File: config.mk
export PLATFORM = asap7
export DESIGN_NAME = button_event_arbiter
export DESIGN_NICKNAME = d
export VERILOG_FILES = /design/src/rtl/button_event_arbiter.sv
export SDC_FILE = /design/constraint.sdc
export NUM_CORES = 1
export LEC_CHECK = 0
export ABC_CLOCK_PERIOD_IN_PS = 610
export CORE_MARGIN = 1.5
export CORE_UTILIZATION = 48
export CORNER = TC
export CTS_CLUSTER_SIZE = 20
export DETAILED_ROUTE_END_ITERATION = 6
export DONT_BUFFER_PORTS = 1
export PLACE_DENSITY_LB_ADDON = 0.25
export SLEW_MARGIN = 10
export SYNTH_ARGS = -nofsm -noshare
export SYNTH_HDL_FRONTEND = slang
export SYNTH_SLANG_ARGS = --single-unit
export TNS_END_PERCENT = 50
File: constraint.sdc
# times in ps, capacitances in fF
create_clock -name clk -period 610 [get_ports clk]
set_input_delay 61 -clock clk [delete_from_list [all_inputs] [get_ports clk]]
set_output_delay 61 -clock clk [all_outputs]
set_load 1 [all_outputs]
File: src/rtl/button_event_arbiter.sv
// Round-robin arbiter that turns single-cycle button press pulses into a serial
// valid/ready event stream, with a post-accept hold-off gap and a saturating drop counter.
module button_event_arbiter #(
    parameter  int N_BTN   = 4,
    parameter  int HOLDOFF = 3,
    parameter  int CNT_W   = 8,
    localparam int ID_W    = (N_BTN > 1) ? $clog2(N_BTN) : 1
) (
    input  logic             clk,
    input  logic             rst,
    input  logic [N_BTN-1:0] btn_pulse,
    output logic             evt_valid,
    input  logic             evt_ready,
    output logic [ID_W-1:0]  evt_id,
    output logic [N_BTN-1:0] pending,
    output logic [CNT_W-1:0] drop_cnt,
    output logic             busy
);

    localparam int HC_W  = (HOLDOFF > 0) ? $clog2(HOLDOFF + 1) : 1;
    localparam int PC_W  = $clog2(N_BTN + 1);
    localparam int SUM_W = CNT_W + PC_W;

    typedef enum logic [1:0] {
        ST_IDLE  = 2'd0,
        ST_OFFER = 2'd1,
        ST_HOLD  = 2'd2
    } state_t;

    state_t             state_q;
    logic               valid_q;
    logic [ID_W-1:0]    id_q;
    logic [ID_W-1:0]    ptr_q;
    logic [HC_W-1:0]    hcnt_q;
    logic [N_BTN-1:0]   pend_q;
    logic [CNT_W-1:0]   drop_q;
    logic               busy_q;

    logic               accept_s;
    logic [N_BTN-1:0]   clr_s;
    logic [N_BTN-1:0]   drop_bits_s;
    logic [N_BTN-1:0]   pend_d;
    logic [CNT_W-1:0]   drop_d;
    logic [ID_W-1:0]    winner_s;
    logic [ID_W-1:0]    ptr_next_s;

    // First set request at or above ptr wins; otherwise the lowest set request below ptr.
    function automatic logic [ID_W-1:0] rr_pick(
        input logic [N_BTN-1:0] req,
        input logic [ID_W-1:0]  ptr
    );
        logic [ID_W-1:0] hi_pick;
        logic [ID_W-1:0] lo_pick;
        logic            hi_found;
        hi_pick  = '0;
        lo_pick  = '0;
        hi_found = 1'b0;
        for (int i = N_BTN - 1; i >= 0; i--) begin
            hi_pick  = (req[i] && (ID_W'(i) >= ptr)) ? ID_W'(i) : hi_pick;
            hi_found = hi_found | (req[i] && (ID_W'(i) >= ptr));
            lo_pick  = (req[i] && (ID_W'(i) < ptr)) ? ID_W'(i) : lo_pick;
        end
        return hi_found ? hi_pick : lo_pick;
    endfunction

    function automatic logic [PC_W-1:0] popcnt(input logic [N_BTN-1:0] v);
        logic [PC_W-1:0] c;
        c = '0;
        for (int i = 0; i < N_BTN; i++) begin
            c = c + PC_W'(v[i]);
        end
        return c;
    endfunction

    function automatic logic [CNT_W-1:0] sat_add(
        input logic [CNT_W-1:0] a,
        input logic [PC_W-1:0]  b
    );
        logic [SUM_W-1:0] s;
        s = SUM_W'(a) + SUM_W'(b);
        return (s > SUM_W'({CNT_W{1'b1}})) ? {CNT_W{1'b1}} : s[CNT_W-1:0];
    endfunction

    // A press landing on its own accept edge survives because the set wins over the clear.
    assign accept_s    = valid_q & evt_ready;
    assign clr_s       = accept_s ? (N_BTN'(1) << id_q) : {N_BTN{1'b0}};
    assign drop_bits_s = btn_pulse & pend_q & ~clr_s;
    assign pend_d      = (pend_q & ~clr_s) | btn_pulse;
    assign drop_d      = sat_add(drop_q, popcnt(drop_bits_s));
    assign winner_s    = rr_pick(pend_q, ptr_q);
    assign ptr_next_s  = (id_q == ID_W'(N_BTN - 1)) ? {ID_W{1'b0}} : (id_q + ID_W'(1));

    // Request flags, drop counter and the IDLE/OFFER/HOLD sequencer with registered outputs.
    always_ff @(posedge clk or negedge rst) begin
        if (!rst) begin
            state_q <= ST_IDLE;
            valid_q <= 1'b0;
            id_q    <= '0;
            ptr_q   <= '0;
            hcnt_q  <= '0;
            pend_q  <= '0;
            drop_q  <= '0;
            busy_q  <= 1'b0;
        end else begin
            pend_q <= pend_d;
            drop_q <= drop_d;
            case (state_q)
                ST_IDLE: begin
                    if (|pend_q) begin
                        state_q <= ST_OFFER;
                        valid_q <= 1'b1;
                        id_q    <= winner_s;
                        busy_q  <= 1'b1;
                    end else begin
                        state_q <= ST_IDLE;
                        valid_q <= 1'b0;
                        busy_q  <= 1'b0;
                    end
                end
                ST_OFFER: begin
                    if (accept_s) begin
                        valid_q <= 1'b0;
                        ptr_q   <= ptr_next_s;
                        if (HOLDOFF > 0) begin
                            state_q <= ST_HOLD;
                            hcnt_q  <= HC_W'(HOLDOFF);
                            busy_q  <= 1'b1;
                        end else begin
                            state_q <= ST_IDLE;
                            busy_q  <= 1'b0;
                        end
                    end else begin
                        state_q <= ST_OFFER;
                        valid_q <= 1'b1;
                        busy_q  <= 1'b1;
                    end
                end
                ST_HOLD: begin
                    if (hcnt_q <= HC_W'(1)) begin
                        state_q <= ST_IDLE;
                        hcnt_q  <= '0;
                        busy_q  <= 1'b0;
                    end else begin
                        state_q <= ST_HOLD;
                        hcnt_q  <= hcnt_q - HC_W'(1);
                        busy_q  <= 1'b1;
                    end
                end
                default: begin
                    state_q <= ST_IDLE;
                    valid_q <= 1'b0;
                    busy_q  <= 1'b0;
                end
            endcase
        end
    end

    assign evt_valid = valid_q;
    assign evt_id    = id_q;
    assign pending   = pend_q;
    assign drop_cnt  = drop_q;
    assign busy      = busy_q;

endmodule

-- Word-level counts from Yosys, hierarchy flattened
Cells that the tools add are included.
- register bits: 22
- bits in latches: 0
- bits in writable memories: 0
- memory bits (read-only): 0
- bits of input ports: 7
- output and inout port bits: 16
- logic and storage cells: 71
- memories kept: 0
- $add $sub $neg: 6
- multiply operators: 0
- div/mod/pow operators: 0
- $lt $le $gt $ge: 8
- equality and inequality tests: 4
- shift-type cells: 1
- multiplexer cells: 23
- bitwise gates (word level): 9
- reduce and logical (&&, ||, !) cells: 12
- operators by type and width (operator ; number):
    $mux 2 ; 13
    $and 4x4->4 ; 3
    $add 8x3->9 ; 1
    $gt 9x8->1 const B ; 1
    $mux 8 ; 1
    $logic_and 1x1->1 ; 6
    $pmux 1 s3 ; 2
    $pmux 2 s3 ; 1
    $reduce_and 2->1 ; 3
    $eq 2x2->1 const B ; 2
    $ge 1x2->1 const A ; 2
    $lt 1x2->1 const A ; 2
    $mux 1 ; 4
    $mux 4 ; 1
    $not 4->4 ; 1
    $or 4x4->4 ; 1
    $pmux 2 s2 ; 1
    $reduce_or 4->1 ; 1
    $shl 1x2->4 const A ; 1
    $add 2x1->3 ; 1
    $add 3x1->3 ; 1
    $or 1x1->1 ; 3
    $add 1x1->2 ; 1
    $add 2x1->2 const B ; 1
    9 further kinds ; 9

-- Logic depth before layout (Yosys ltp)
Gate-level depths: netlist of the first run.
- depth in word-level cells: 10
- depth in mapped cells: 13
- gate-level depth less buffers: 13

-- Worst setup path before layout of the first run
No wires, ideal clock.
- kind: register -> register
- from: register valid_q (netlist: evt_valid)
- to: register drop_q[5] (netlist: drop_cnt[5])
- setup time: 22.4 ps
- arrival time: 416.8 ps
- data required time: 587.6 ps
- path slack: 170.8 ps
- stages on the path, launching flop included: 14
- path buffers: 0
- period minus slack after synthesis: 439.2 ps
- cells stage by stage: DFFASRHQNx1 INVx1 NAND2x1 OR3x1 NAND3x1 FAx1 INVx1 FAx1 INVx1 FAx1 INVx1 OR5x2 OA21x2 AOI21x1
- longest elaborated chain between the ends: 10
- RTL lines (what ; line ; RTL):
    start: declaration ; 31 ; logic valid_q;
    start signal: assignment ; 97 ; valid_q <= 1'b0;
    start signal: assignment ; 111 ; valid_q <= 1'b1;
    start signal: assignment ; 116 ; valid_q <= 1'b0;
    $and 1x1->1 * ; 85 ; assign accept_s = valid_q & evt_ready;
    $mux 4 * ; 86 ; assign clr_s = accept_s ? (N_BTN'(1) << id_q) : {N_BTN{1'b0}};
    $not 4->4 * ; 87 ; assign drop_bits_s = btn_pulse & pend_q & ~clr_s;
    $and 4x4->4 * ; 87 ;
    $add 1x1->2 ; 70 ; c = c + PC_W'(v[i]);
    $add 2x1->3 ; 70 ;
    $add 3x1->3 * ; 70 ;
    $add 8x3->9 * ; 80 ; s = SUM_W'(a) + SUM_W'(b);
    $gt 9x8->1 ; 81 ; return (s > SUM_W'({CNT_W{1'b1}})) ? {CNT_W{1'b1}} : s[CNT_W-1:0];
    $mux 8 * ; 81 ;
    via drop_d[5] ; 43 ; logic [CNT_W-1:0] drop_d;
    end signal: assignment ; 106 ; drop_q <= drop_d;
    end: declaration ; 36 ; logic [CNT_W-1:0] drop_q;
The timed path passes the listed nets; every way through them passes the cells marked *.
A chain may end at the register's enable or synchronous reset.

-- Worst setup path in the final report of the first run
Ends and elaborated chain as after synthesis.

==> results of run 1 <==
-- cells by family (layout without fill, tap and decap cells) --
| group | after synthesis | in the layout | synth area share, % |
|---|---|---|---|
| XOR/XNOR | 3 | 3 | 2.67 |
| buffers and inverters | 27 | 29 | 7.04 |
| AO/OA/AOI/OAI | 29 | 29 | 18.4 |
| AND/OR/NAND/NOR | 37 | 37 | 21.2 |
| adder cells (fa/ha/maj) | 4 | 4 | 4.13 |
| flip-flops | 22 | 22 | 46.3 |
| other | 1 | 22 | 0.243 |
-- cell usage after synthesis, drive strengths merged, types with 2 or more instances --
cell	count
OA31	2
FA	3
OR3	7
INV	24
AND2	3
AOI21	2
BUF	3
XNOR2	2
NAND3	4
NAND2	7
NOR2	5
OA211	3
AO21	10
OA21	5
DFFASRHQN	22
OR2	6
OAI21	4
-- sequential cells by signal (all words and copies together), names as in the netlist --
register / flops
hcnt_q: 2
drop_cnt: 8
evt_id: 2
busy: 1
state_q: 2
pending: 4
evt_valid: 1
ptr_q: 2
-- cell usage in the layout, fill, tap and decap left out, types with 2 or more instances in the layout --
master / netlist / layout
FAx1: 3 / 3
NOR2x1: 4 / 4
AO21x1: 10 / 10
AND2x2: 3 / 3
OR3x1: 7 / 7
XNOR2x2: 2 / 2
AOI21x1: 2 / 2
INVx1: 24 / 24
DFFASRHQNx1: 22 / 22
NAND3x1: 4 / 4
OR2x2: 5 / 5
OA21x2: 5 / 5
OAI21x1: 4 / 4
NAND2x1: 7 / 7
OA211x2: 3 / 3
OA31x2: 2 / 2
TIEHIx1: 1 / 22
BUFx2: 3 / 4
-- layer usage --
metal	global-route usage (%)	vias to the layer above
M7	0	-
M5	1.18	0
M1	-	417
M3	9.59	60
M2	9.36	637
M4	2.19	17
M6	0	0
-- where the power goes --
part,switching (uW),internal (uW)
clock network,12.6,10.6
registers,22.8,71.5
logic,61.0,63.9
total,96.3,146
-- stage by stage --
step	worst slack, ps	cell area [um^2]	utilization (%)	cells
after global placement	148	20.0	55.1	185
after floorplan	171	18.9	-	144
after detailed placement	138	20.0	55.1	185
final	133	20.5	56.4	190
after CTS	134	20.5	56.4	190
after global routing	115	20.5	56.4	190
-- layout make-up --
type | instances | area, um^2 | area share (%)
Sequential cell | 22 | 8.34 | 40.8
Multi-Input combinational cell | 73 | 8.35 | 40.8
Tap cell | 44 | 1.28 | 6.27
Timing Repair Buffer | 1 | 0.0729 | 0.356
Clock buffer | 4 | 0.394 | 1.92
Tie cell | 22 | 0.962 | 4.70
Inverter | 24 | 1.05 | 5.13
-- worst max-delay path by stage --
stage             endpoint  depth (start not counted)  slack, ps  startpoint
2_1_floorplan  drop_cnt[5]                         13        171   evt_valid
3_3_place_gp   drop_cnt[5]                         13        148   evt_valid
3_5_place_dp   drop_cnt[5]                         13        138   evt_valid
4_1_cts        drop_cnt[5]                         13        134   evt_valid
5_1_grt        drop_cnt[5]                         13        115   evt_valid
6_report       drop_cnt[5]                         13        133   evt_valid
-- worst register-to-register path, stage by stage (launching register included) --
cell and delay, ps:
DFFASRHQNx1 69, INVx1 25, NAND2x1 24, OR3x1 40, NAND3x1 26, FAx1 42
INVx1 20, FAx1 27, INVx1 23, FAx1 41, INVx1 15, OR5x2 63
OA21x2 32, AOI21x1 12
==> results.cfg, run 1 <==
[setup_path]
r2r_start = evt_valid
setup.worst_path.class = reg -> reg
ff2ff_setup_slack_ps = 133
required_ps = 640
cp_common_cell = INVx1
r2r-end = drop_cnt[5]
crit_family = simple AND/OR/NAND/NOR gates
critPathArrivalTime_ps = 507
cp_cell_sequence = INVx1 > NAND2x1 > OR3x1 > NAND3x1 > FAx1 > INVx1 > FAx1 > INVx1 > FAx1 > INVx1 > OR5x2 > OA21x2 > AOI21x1
cp-start-kind = flop
slowest_stage = DFFASRHQNx1
reg2reg_depth = 13
slowest_delay_ps = 69
crit_path_max_fanout = 6
worstSetupEndpointType = flop
cp_num_buf_inv = 4

[clocking]
clk_pin_slew_ps = 37
cts_buffers = 3
postCtsHoldBufs = 1
ctsResizeCount = 0
h-tree-depth = 1
cts_tree = done
insertion_delay_ps = 47
clockBufferDepth = 2
cts.sinks = 22
cts_root_buf = BUFx2
post-cts-setup-buffers = 0

[die]
ioPinCount = 23
die_area_um2 = 83.2
row_count = 22
fp.dieW_um = 9.12
core-area_um2 = 36.2
die_height_um = 9.12
initial_utilization_pct = 49.7

[min_path]
hold_end = pending[0]
hold_path.class = in -> reg
whs_path_depth = 1
min_from = btn_pulse[0]

[route]
route.m3.wl_um = 150
wl_um = 303
wl_m4_um = 32
via_count = 1131
wl_per_cell_um = 1.59
drtAntennaViolNets = 0
drt-initial-drc-count = 23
viasPerCell = 5.95
drc = 0
wl_m2_um = 112
drtPass1Iterations = 4
top_layer = M5

[global_routing]
grt.total_usage_pct = 4.59
grt_pass1_wl_um = 503
grt_max_degree = 23
grt-ovfl-total = 0
grt_pass1_vias = 1052

[synth]
ys_types = 30
synth-main-ff-cell = DFFASRHQNx1
synthArstFlopShare_pct = 100
avgSynthCellArea_um2 = 0.146
synth_area_um2 = 18.0
synth_top_area_share_pct = 46.3
synthTopCellsByArea = DFFASRHQNx1 (46%), INVx1 (5.8%), AO21x1 (4.9%), NAND3x1 (3.6%), FAx1 (3.4%)
syn_inst = 123
ys_ff_latch = 22
synth_top_area_cell = DFFASRHQNx1
yosysSeqAreaShare_pct = 46.3
yosysWarnings = 1

[run_status]
status = complete, no violations

[final_layout]
nNetsFinal = 157
drive_gt1_share_pct = 20.5
fill_cells = 195
diodes = 0
synthToLayoutAreaGrowth_pct = 13.6

[power]
power.total_uw = 242
leakagePower_uw = 0.0118
ir_drop_mv = 2.78
powerDensity_mw_per_mm2 = 11800

[sta]
hold_viol = 0
finalSetupViolCount = 0
period_minus_slack_ps = 477
fmax_ghz = 2.10
worst_slew_pin_slew_ps = 96.5
final.setup.tns_ps = 0
slew_violations = 0
finClkSkew_ps = 4.70
rsz0062_at_grt = false
holdWs_ps = 7.31
fin_crit_sh_pct = 78.2
slew_headroom_pct = 69.8

[place]
dpl.hpwl_um = 250
io_buffers = 0
place.gp.congestion = 0.519

[run]
cap_violations = 0
Note: power is estimated with default switching activity, not from simulation.
==> run 2: changes to the inputs <==
--- a/config.mk
+++ b/config.mk
@@ -5,7 +5,7 @@
 export SDC_FILE = /design/constraint.sdc
 export NUM_CORES = 1
 export LEC_CHECK = 0
-export ABC_CLOCK_PERIOD_IN_PS = 610
+export ABC_CLOCK_PERIOD_IN_PS = 415
 export CORE_MARGIN = 1.5
 export CORE_UTILIZATION = 48
 export CORNER = TC
==> constraint.sdc (replaced) <==
# times in ps, capacitances in fF
create_clock -name clk -period 415 [get_ports clk]
set_input_delay 41.5 -clock clk [delete_from_list [all_inputs] [get_ports clk]]
set_output_delay 41.5 -clock clk [all_outputs]
set_load 1 [all_outputs]
==> run 2 against run 1 <==
The run now ends with negative setup slack unresolved. Power grew 57%. Maximum frequency grew 8.7%. Cell count grew 8.9%. Hold slack lost 1.8 ps. Critical path type unchanged. Register-to-register slack lost 160 ps. Sequential power grew 45%. Clock skew shrank 0.50 ps.
==> results.cfg, run 2 (same netlist as run 1, synthesis figures left out) <==
[route]
wl_m2_um = 120
drtAntennaViolNets = 0
drtPass1Iterations = 3
drt-initial-drc-count = 40
wl_m4_um = 43
route.m3.wl_um = 161
wl_per_cell_um = 1.61
drc = 0
viasPerCell = 5.83
via_count = 1207
wl_um = 334

[die]
die_height_um = 9.12
die_area_um2 = 83.2
ioPinCount = 23
row_count = 22
fp.dieW_um = 9.12
core-area_um2 = 36.2
initial_utilization_pct = 49.7

[clocking]
insertion_delay_ps = 48
cts_buffers = 3
h-tree-depth = 1
cts_root_buf = BUFx2
cts.sinks = 22
clk_pin_slew_ps = 36
clockBufferDepth = 2
cts_tree = done

[place]
pre_cts_ws_ps = -28.3
dp.cells = 196
place.gp.congestion = 0.511
dpl.hpwl_um = 262
placed_cell_area_um2 = 21.1
io_buffers = 0

[setup_path]
setup.worst_path.class = reg -> reg
worstSetupEndpointType = flop
r2r-end = drop_cnt[5]
required_ps = 446
crit_path_max_fanout = 4
cp-start-kind = flop
critPathArrivalTime_ps = 470
r2r_start = evt_valid
reg2reg_depth = 13
ff2ff_setup_slack_ps = -24

[power]
power.total_uw = 379
p_clk_share_pct = 6.8
switching_share_pct = 39.6
powerDensity_mw_per_mm2 = 17200
switchingPower_uw = 150
internal_power_uw = 229
leakagePower_uw = 0.0139
p_comb_share_pct = 57.2
share_seq_of_total_power_pct = 36.0
ir_drop_mv = 3.88

[min_path]
whs_path_depth = 2
hold_end = pending[0]
min_from = btn_pulse[0]
hold_path.class = in -> reg

[global_routing]
grt.total_usage_pct = 4.97
grt_pass1_wl_um = 546
grt_max_degree = 23
grt_pass1_vias = 1147
grt-ovfl-total = 0

[sta]
slew_violations = 0
worst_slack_ps = -23.9
final.setup.tns_ps = -153
slew_headroom_pct = 70.0
hold_viol = 0
fin_crit_sh_pct = 106
rsz0062_at_grt = true
finalSetupViolCount = 7
period_minus_slack_ps = 439
fmax_ghz = 2.28
finClkSkew_ps = 4.20
worst_slew_pin_slew_ps = 96.0

[run_status]
status = finished with violations
failed_checks = negative setup slack

[final_layout]
drive_gt1_share_pct = 31.9
fin_cells = 207
nNetsFinal = 175
fill_cells = 193
largest_register_ff_count = 8
synthToLayoutAreaGrowth_pct = 22.2
most-common-layout-cells = DFFASRHQNx1 (22), TIEHIx1 (22), INVx1 (21)
diodes = 0
stdcell_area_um2 = 22.0

[run]
cap_violations = 0
run 2: changes by cell type in the layout (fill, tap and decap cells not counted), sizes merged:
cell,before,now
BUF,5,22
run 2: critical path: stages (launching register included):
cell	delay [ps]
DFFASRHQNx1	72
INVx2	18
NAND2x2	12
OR3x1	36
NAND3x1	23
FAx1	44
INVx1	20
FAx1	26
INVx1	21
FAx1	30
INVx1	14
OR5x2	61
OA21x2	31
AOI21x1	12
run 2: repair_timing:
action,CTS,global route
hold buffers,5,1
resized for setup,0,1
pin swaps,3,2
hold endpoints to repair,26,4
setup buffers,2,0
endpoints found under the setup margin,8,8
run 2: power groups by stage:
stage | sequential, uW | clock (uW) | combinational, uW
finish | 137 | 25.8 | 217
global route | 139 | 28.5 | 228
CTS | 136 | 26.3 | 215
detailed placement | 139 | 0 | 208
global placement | 138 | 0 | 205
floorplan | 134 | 0 | 178
run 2: layout make-up:
cell class / instances / area (um^2) / area share (%)
multi-input cells: 73 / 8.53 / 38.8
flip-flops and latches: 22 / 8.34 / 37.9
repair buffers: 19 / 1.57 / 7.16
well taps: 44 / 1.28 / 5.83
inverters: 24 / 1.09 / 4.97
tie cells: 22 / 0.962 / 4.37
clock buffers: 3 / 0.219 / 0.994
run 2: how the worst max path moves through the flow:
stage / endpoint / startpoint / slack [ps] / depth (start not counted)
floorplan: drop_cnt[5] / evt_valid / -20 / 13
global placement: drop_cnt[5] / evt_valid / -19 / 13
detailed placement: drop_cnt[5] / evt_valid / -28 / 13
CTS: drop_cnt[5] / evt_valid / -20 / 13
global route: drop_cnt[5] / evt_valid / -44 / 13
finish: drop_cnt[5] / evt_valid / -24 / 13
run 2: metal layers:
layer  share of wire [%]  track usage (%)  vias up
M7                     0                0        -
M1                     -                -      452
M2                    36             11.0      669
M5                   2.7             1.68        0
M3                    48             9.33       74
M6                     0                0        0
M4                    13             2.38       12
run 2: per-stage QoR:
step	util, %	hold slack (ps)
global route	60.7	0.558
detailed placement	58.1	20.9
CTS	60.2	1.38
finish	60.7	5.51
floorplan	-	20.3
global placement	58.1	20.9
==> run 3: changes to the inputs <==
--- a/config.mk
+++ b/config.mk
@@ -5,7 +5,7 @@
 export SDC_FILE = /design/constraint.sdc
 export NUM_CORES = 1
 export LEC_CHECK = 0
-export ABC_CLOCK_PERIOD_IN_PS = 415
+export ABC_AREA = 1
 export CORE_MARGIN = 1.5
 export CORE_UTILIZATION = 48
 export CORNER = TC
==> constraint.sdc (replaced) <==
# times in ps, capacitances in fF
create_clock -name clk -period 546 [get_ports clk]
set_input_delay 54.6 -clock clk [delete_from_list [all_inputs] [get_ports clk]]
set_output_delay 54.6 -clock clk [all_outputs]
set_load 1 [all_outputs]
==> run 3 against run 2 <==
The flow now finishes without violations. Die area rose by 4.8%. Via count fell by 0.41%. Sequential cell count did not move. Non-clock buffer count fell by 16. Sequential share of layout area fell by 0.13 points. Register-to-register slack improved by 92 ps. Sequential power fell by 23%. Cell count rose by 4.8%. Area after synthesis rose by 7.1%. Hold slack got worse by 5.0 ps. Highest routed layer unchanged.
==> results.cfg, run 3 <==
[global_routing]
grt-ovfl-total = 0
grt_use_m4_pct = 2.28
grt_max_degree = 23
gr-usage-m2_pct = 8.67
grt.m3_usage_pct = 10.1
grt_pass1_wl_um = 538
grt.total_usage_pct = 4.69
gr-max-usage-layer = M3
grt_pass1_vias = 1226

[die]
core-area_um2 = 39.2
row_count = 23
die_area_um2 = 87.2
initial_utilization_pct = 49.2
die_height_um = 9.34
ioPinCount = 23
fp.dieW_um = 9.34

[route]
drc = 0
drt-initial-drc-count = 20
wl_um = 318
wl_m4_um = 34
wl_m2_um = 102
via_count = 1202
route.m3.wl_um = 162
drtPass1Iterations = 3
viasPerCell = 5.54
drtAntennaViolNets = 0
wl_per_cell_um = 1.47

[clocking]
cts.sinks = 22
cts_root_buf = BUFx2
clk_pin_slew_ps = 39
cts_buffers = 3
insertion_delay_ps = 48
post-cts-setup-buffers = 0
clockBufferDepth = 2
h-tree-depth = 1
ctsResizeCount = 0
cts_tree = done

[synth]
avgSynthCellArea_um2 = 0.134
synth_most_common_cell = INVx1
synth_area_um2 = 19.3
synthTopCellsByArea = DFFASRHQNx1 (43%), NAND2x1 (8.6%), NOR2x1 (6.8%), INVx1 (5.7%), OAI21x1 (5.4%)
yosysSeqAreaShare_pct = 43.2
syn_inst = 144
synthArstFlopShare_pct = 100
yosysWarnings = 1
synth-main-ff-cell = DFFASRHQNx1
synth_common_cells = INVx1 (25), DFFASRHQNx1 (22), NAND2x1 (19), NOR2x1 (15)
synth_top_area_cell = DFFASRHQNx1
ys_types = 23
synth_top_area_share_pct = 43.2
ys_ff_latch = 22

[setup_path]
crit_family = adder cells
slowest_stage = DFFASRHQNx1
reg2reg_depth = 12
crit_start = evt_id[0]
cp_common_cell = FAx1
cp-endpoint = drop_cnt[0]
crit_path_max_fanout = 6
cp_cell_sequence = INVx2 > OR3x1 > NAND3x1 > FAx1 > INVx1 > FAx1 > INVx2 > FAx1 > INVx1 > NOR2x2 > NAND3x2 > NAND2x1
ff2ff_setup_slack_ps = 68
cp.depth = 12
slowest_delay_ps = 87
required_ps = 577
cp_num_buf_inv = 4
cp-start-kind = flop
critPathArrivalTime_ps = 509
r2r_start = evt_id[0]
setup.worst_path.class = reg -> reg
r2r-end = drop_cnt[0]
worstSetupEndpointType = flop

[final_layout]
fill_cells = 223
drive_gt1_share_pct = 19.9
synthToLayoutAreaGrowth_pct = 14.4
mostFrequentLayoutCell = INVx1
multi_input_area_um2 = 9.14
nNetsFinal = 182
most-common-layout-cells = INVx1 (25), DFFASRHQNx1 (22), TIEHIx1 (22)
largest_register_ff_count = 8
diodes = 0
seqCellArea_um2 = 8.34
stdcell_area_um2 = 22.1
fin_cells = 217

[place]
io_buffers = 0
pre_cts_ws_ps = 68.0
dp.cells = 210
place.gp.congestion = 0.512
dpl.hpwl_um = 265
placed_cell_area_um2 = 21.5

[power]
leakagePower_uw = 0.0125
powerDensity_mw_per_mm2 = 13100
ir_drop_mv = 3.61

[run]
cap_violations = 0

[sta]
finalSetupViolCount = 0
slew_violations = 0
worst_slew_pin_slew_ps = 95.0
finClkSkew_ps = 4.89
slew_headroom_pct = 70.3
fmax_ghz = 2.09
hold_viol = 0
holdWs_ps = 0.537
rsz0062_at_grt = false
final.setup.tns_ps = 0
worst_slack_ps = 67.7
period_minus_slack_ps = 478
fin_crit_sh_pct = 87.6

[run_status]
status = complete, no violations

[min_path]
hold_path.class = in -> reg
run 3: worst min path at each step:
stage,start,endpoint,cells past startpoint
after floorplan,rst,busy,0
after global placement,rst,pending[1],0
after detailed placement,rst,pending[1],0
after CTS,btn_pulse[3],pending[3],2
after global routing,btn_pulse[3],pending[3],2
final,btn_pulse[3],pending[3],2
run 3: cells by family after synthesis:
logic type | share of synthesized area (%)
AO/OA/AOI/OAI | 14.8
XOR/XNOR | 1.66
adder cells (fa/ha/maj) | 3.17
buffers and inverters | 9.15
flip-flops | 43.2
other | 0.227
AND/OR/NAND/NOR | 27.7
run 3: where the power goes:
part | switching (uW) | internal [uW]
Clock | 14.5 | 11.8
Combinational | 94.3 | 61.9
Sequential | 25.9 | 80.2
run 3: what timing repair did:
item / in CTS / in global routing
setup endpoints to repair: 0 / 0
hold buffers: 2 / 1
hold endpoints to repair: 23 / 1
run 3: metal layers:
| metal | vias up | share of wire [%] |
|---|---|---|
| M7 | - | 0 |
| M6 | 0 | 0 |
| M5 | 0 | 5.3 |
| M4 | 17 | 11 |
| M3 | 71 | 51 |
| M2 | 659 | 32 |
| M1 | 455 | - |
run 3: layout make-up:
type                       instances  share of cell area (%)
clock buffer                       4                    1.78
inverter                          35                    7.60
multi-input combinational         85                    41.4
sequential                        22                    37.8
tap                               46                    6.08
tie                               22                    4.36
timing repair buffer               3                   0.991
run 3: through the flow:
stage | total power [uW] | util [%]
floorplan | 249 | -
global placement | 260 | 54.7
detailed placement | 264 | 54.7
CTS | 291 | 56.1
global route | 300 | 56.3
finish | 289 | 56.3
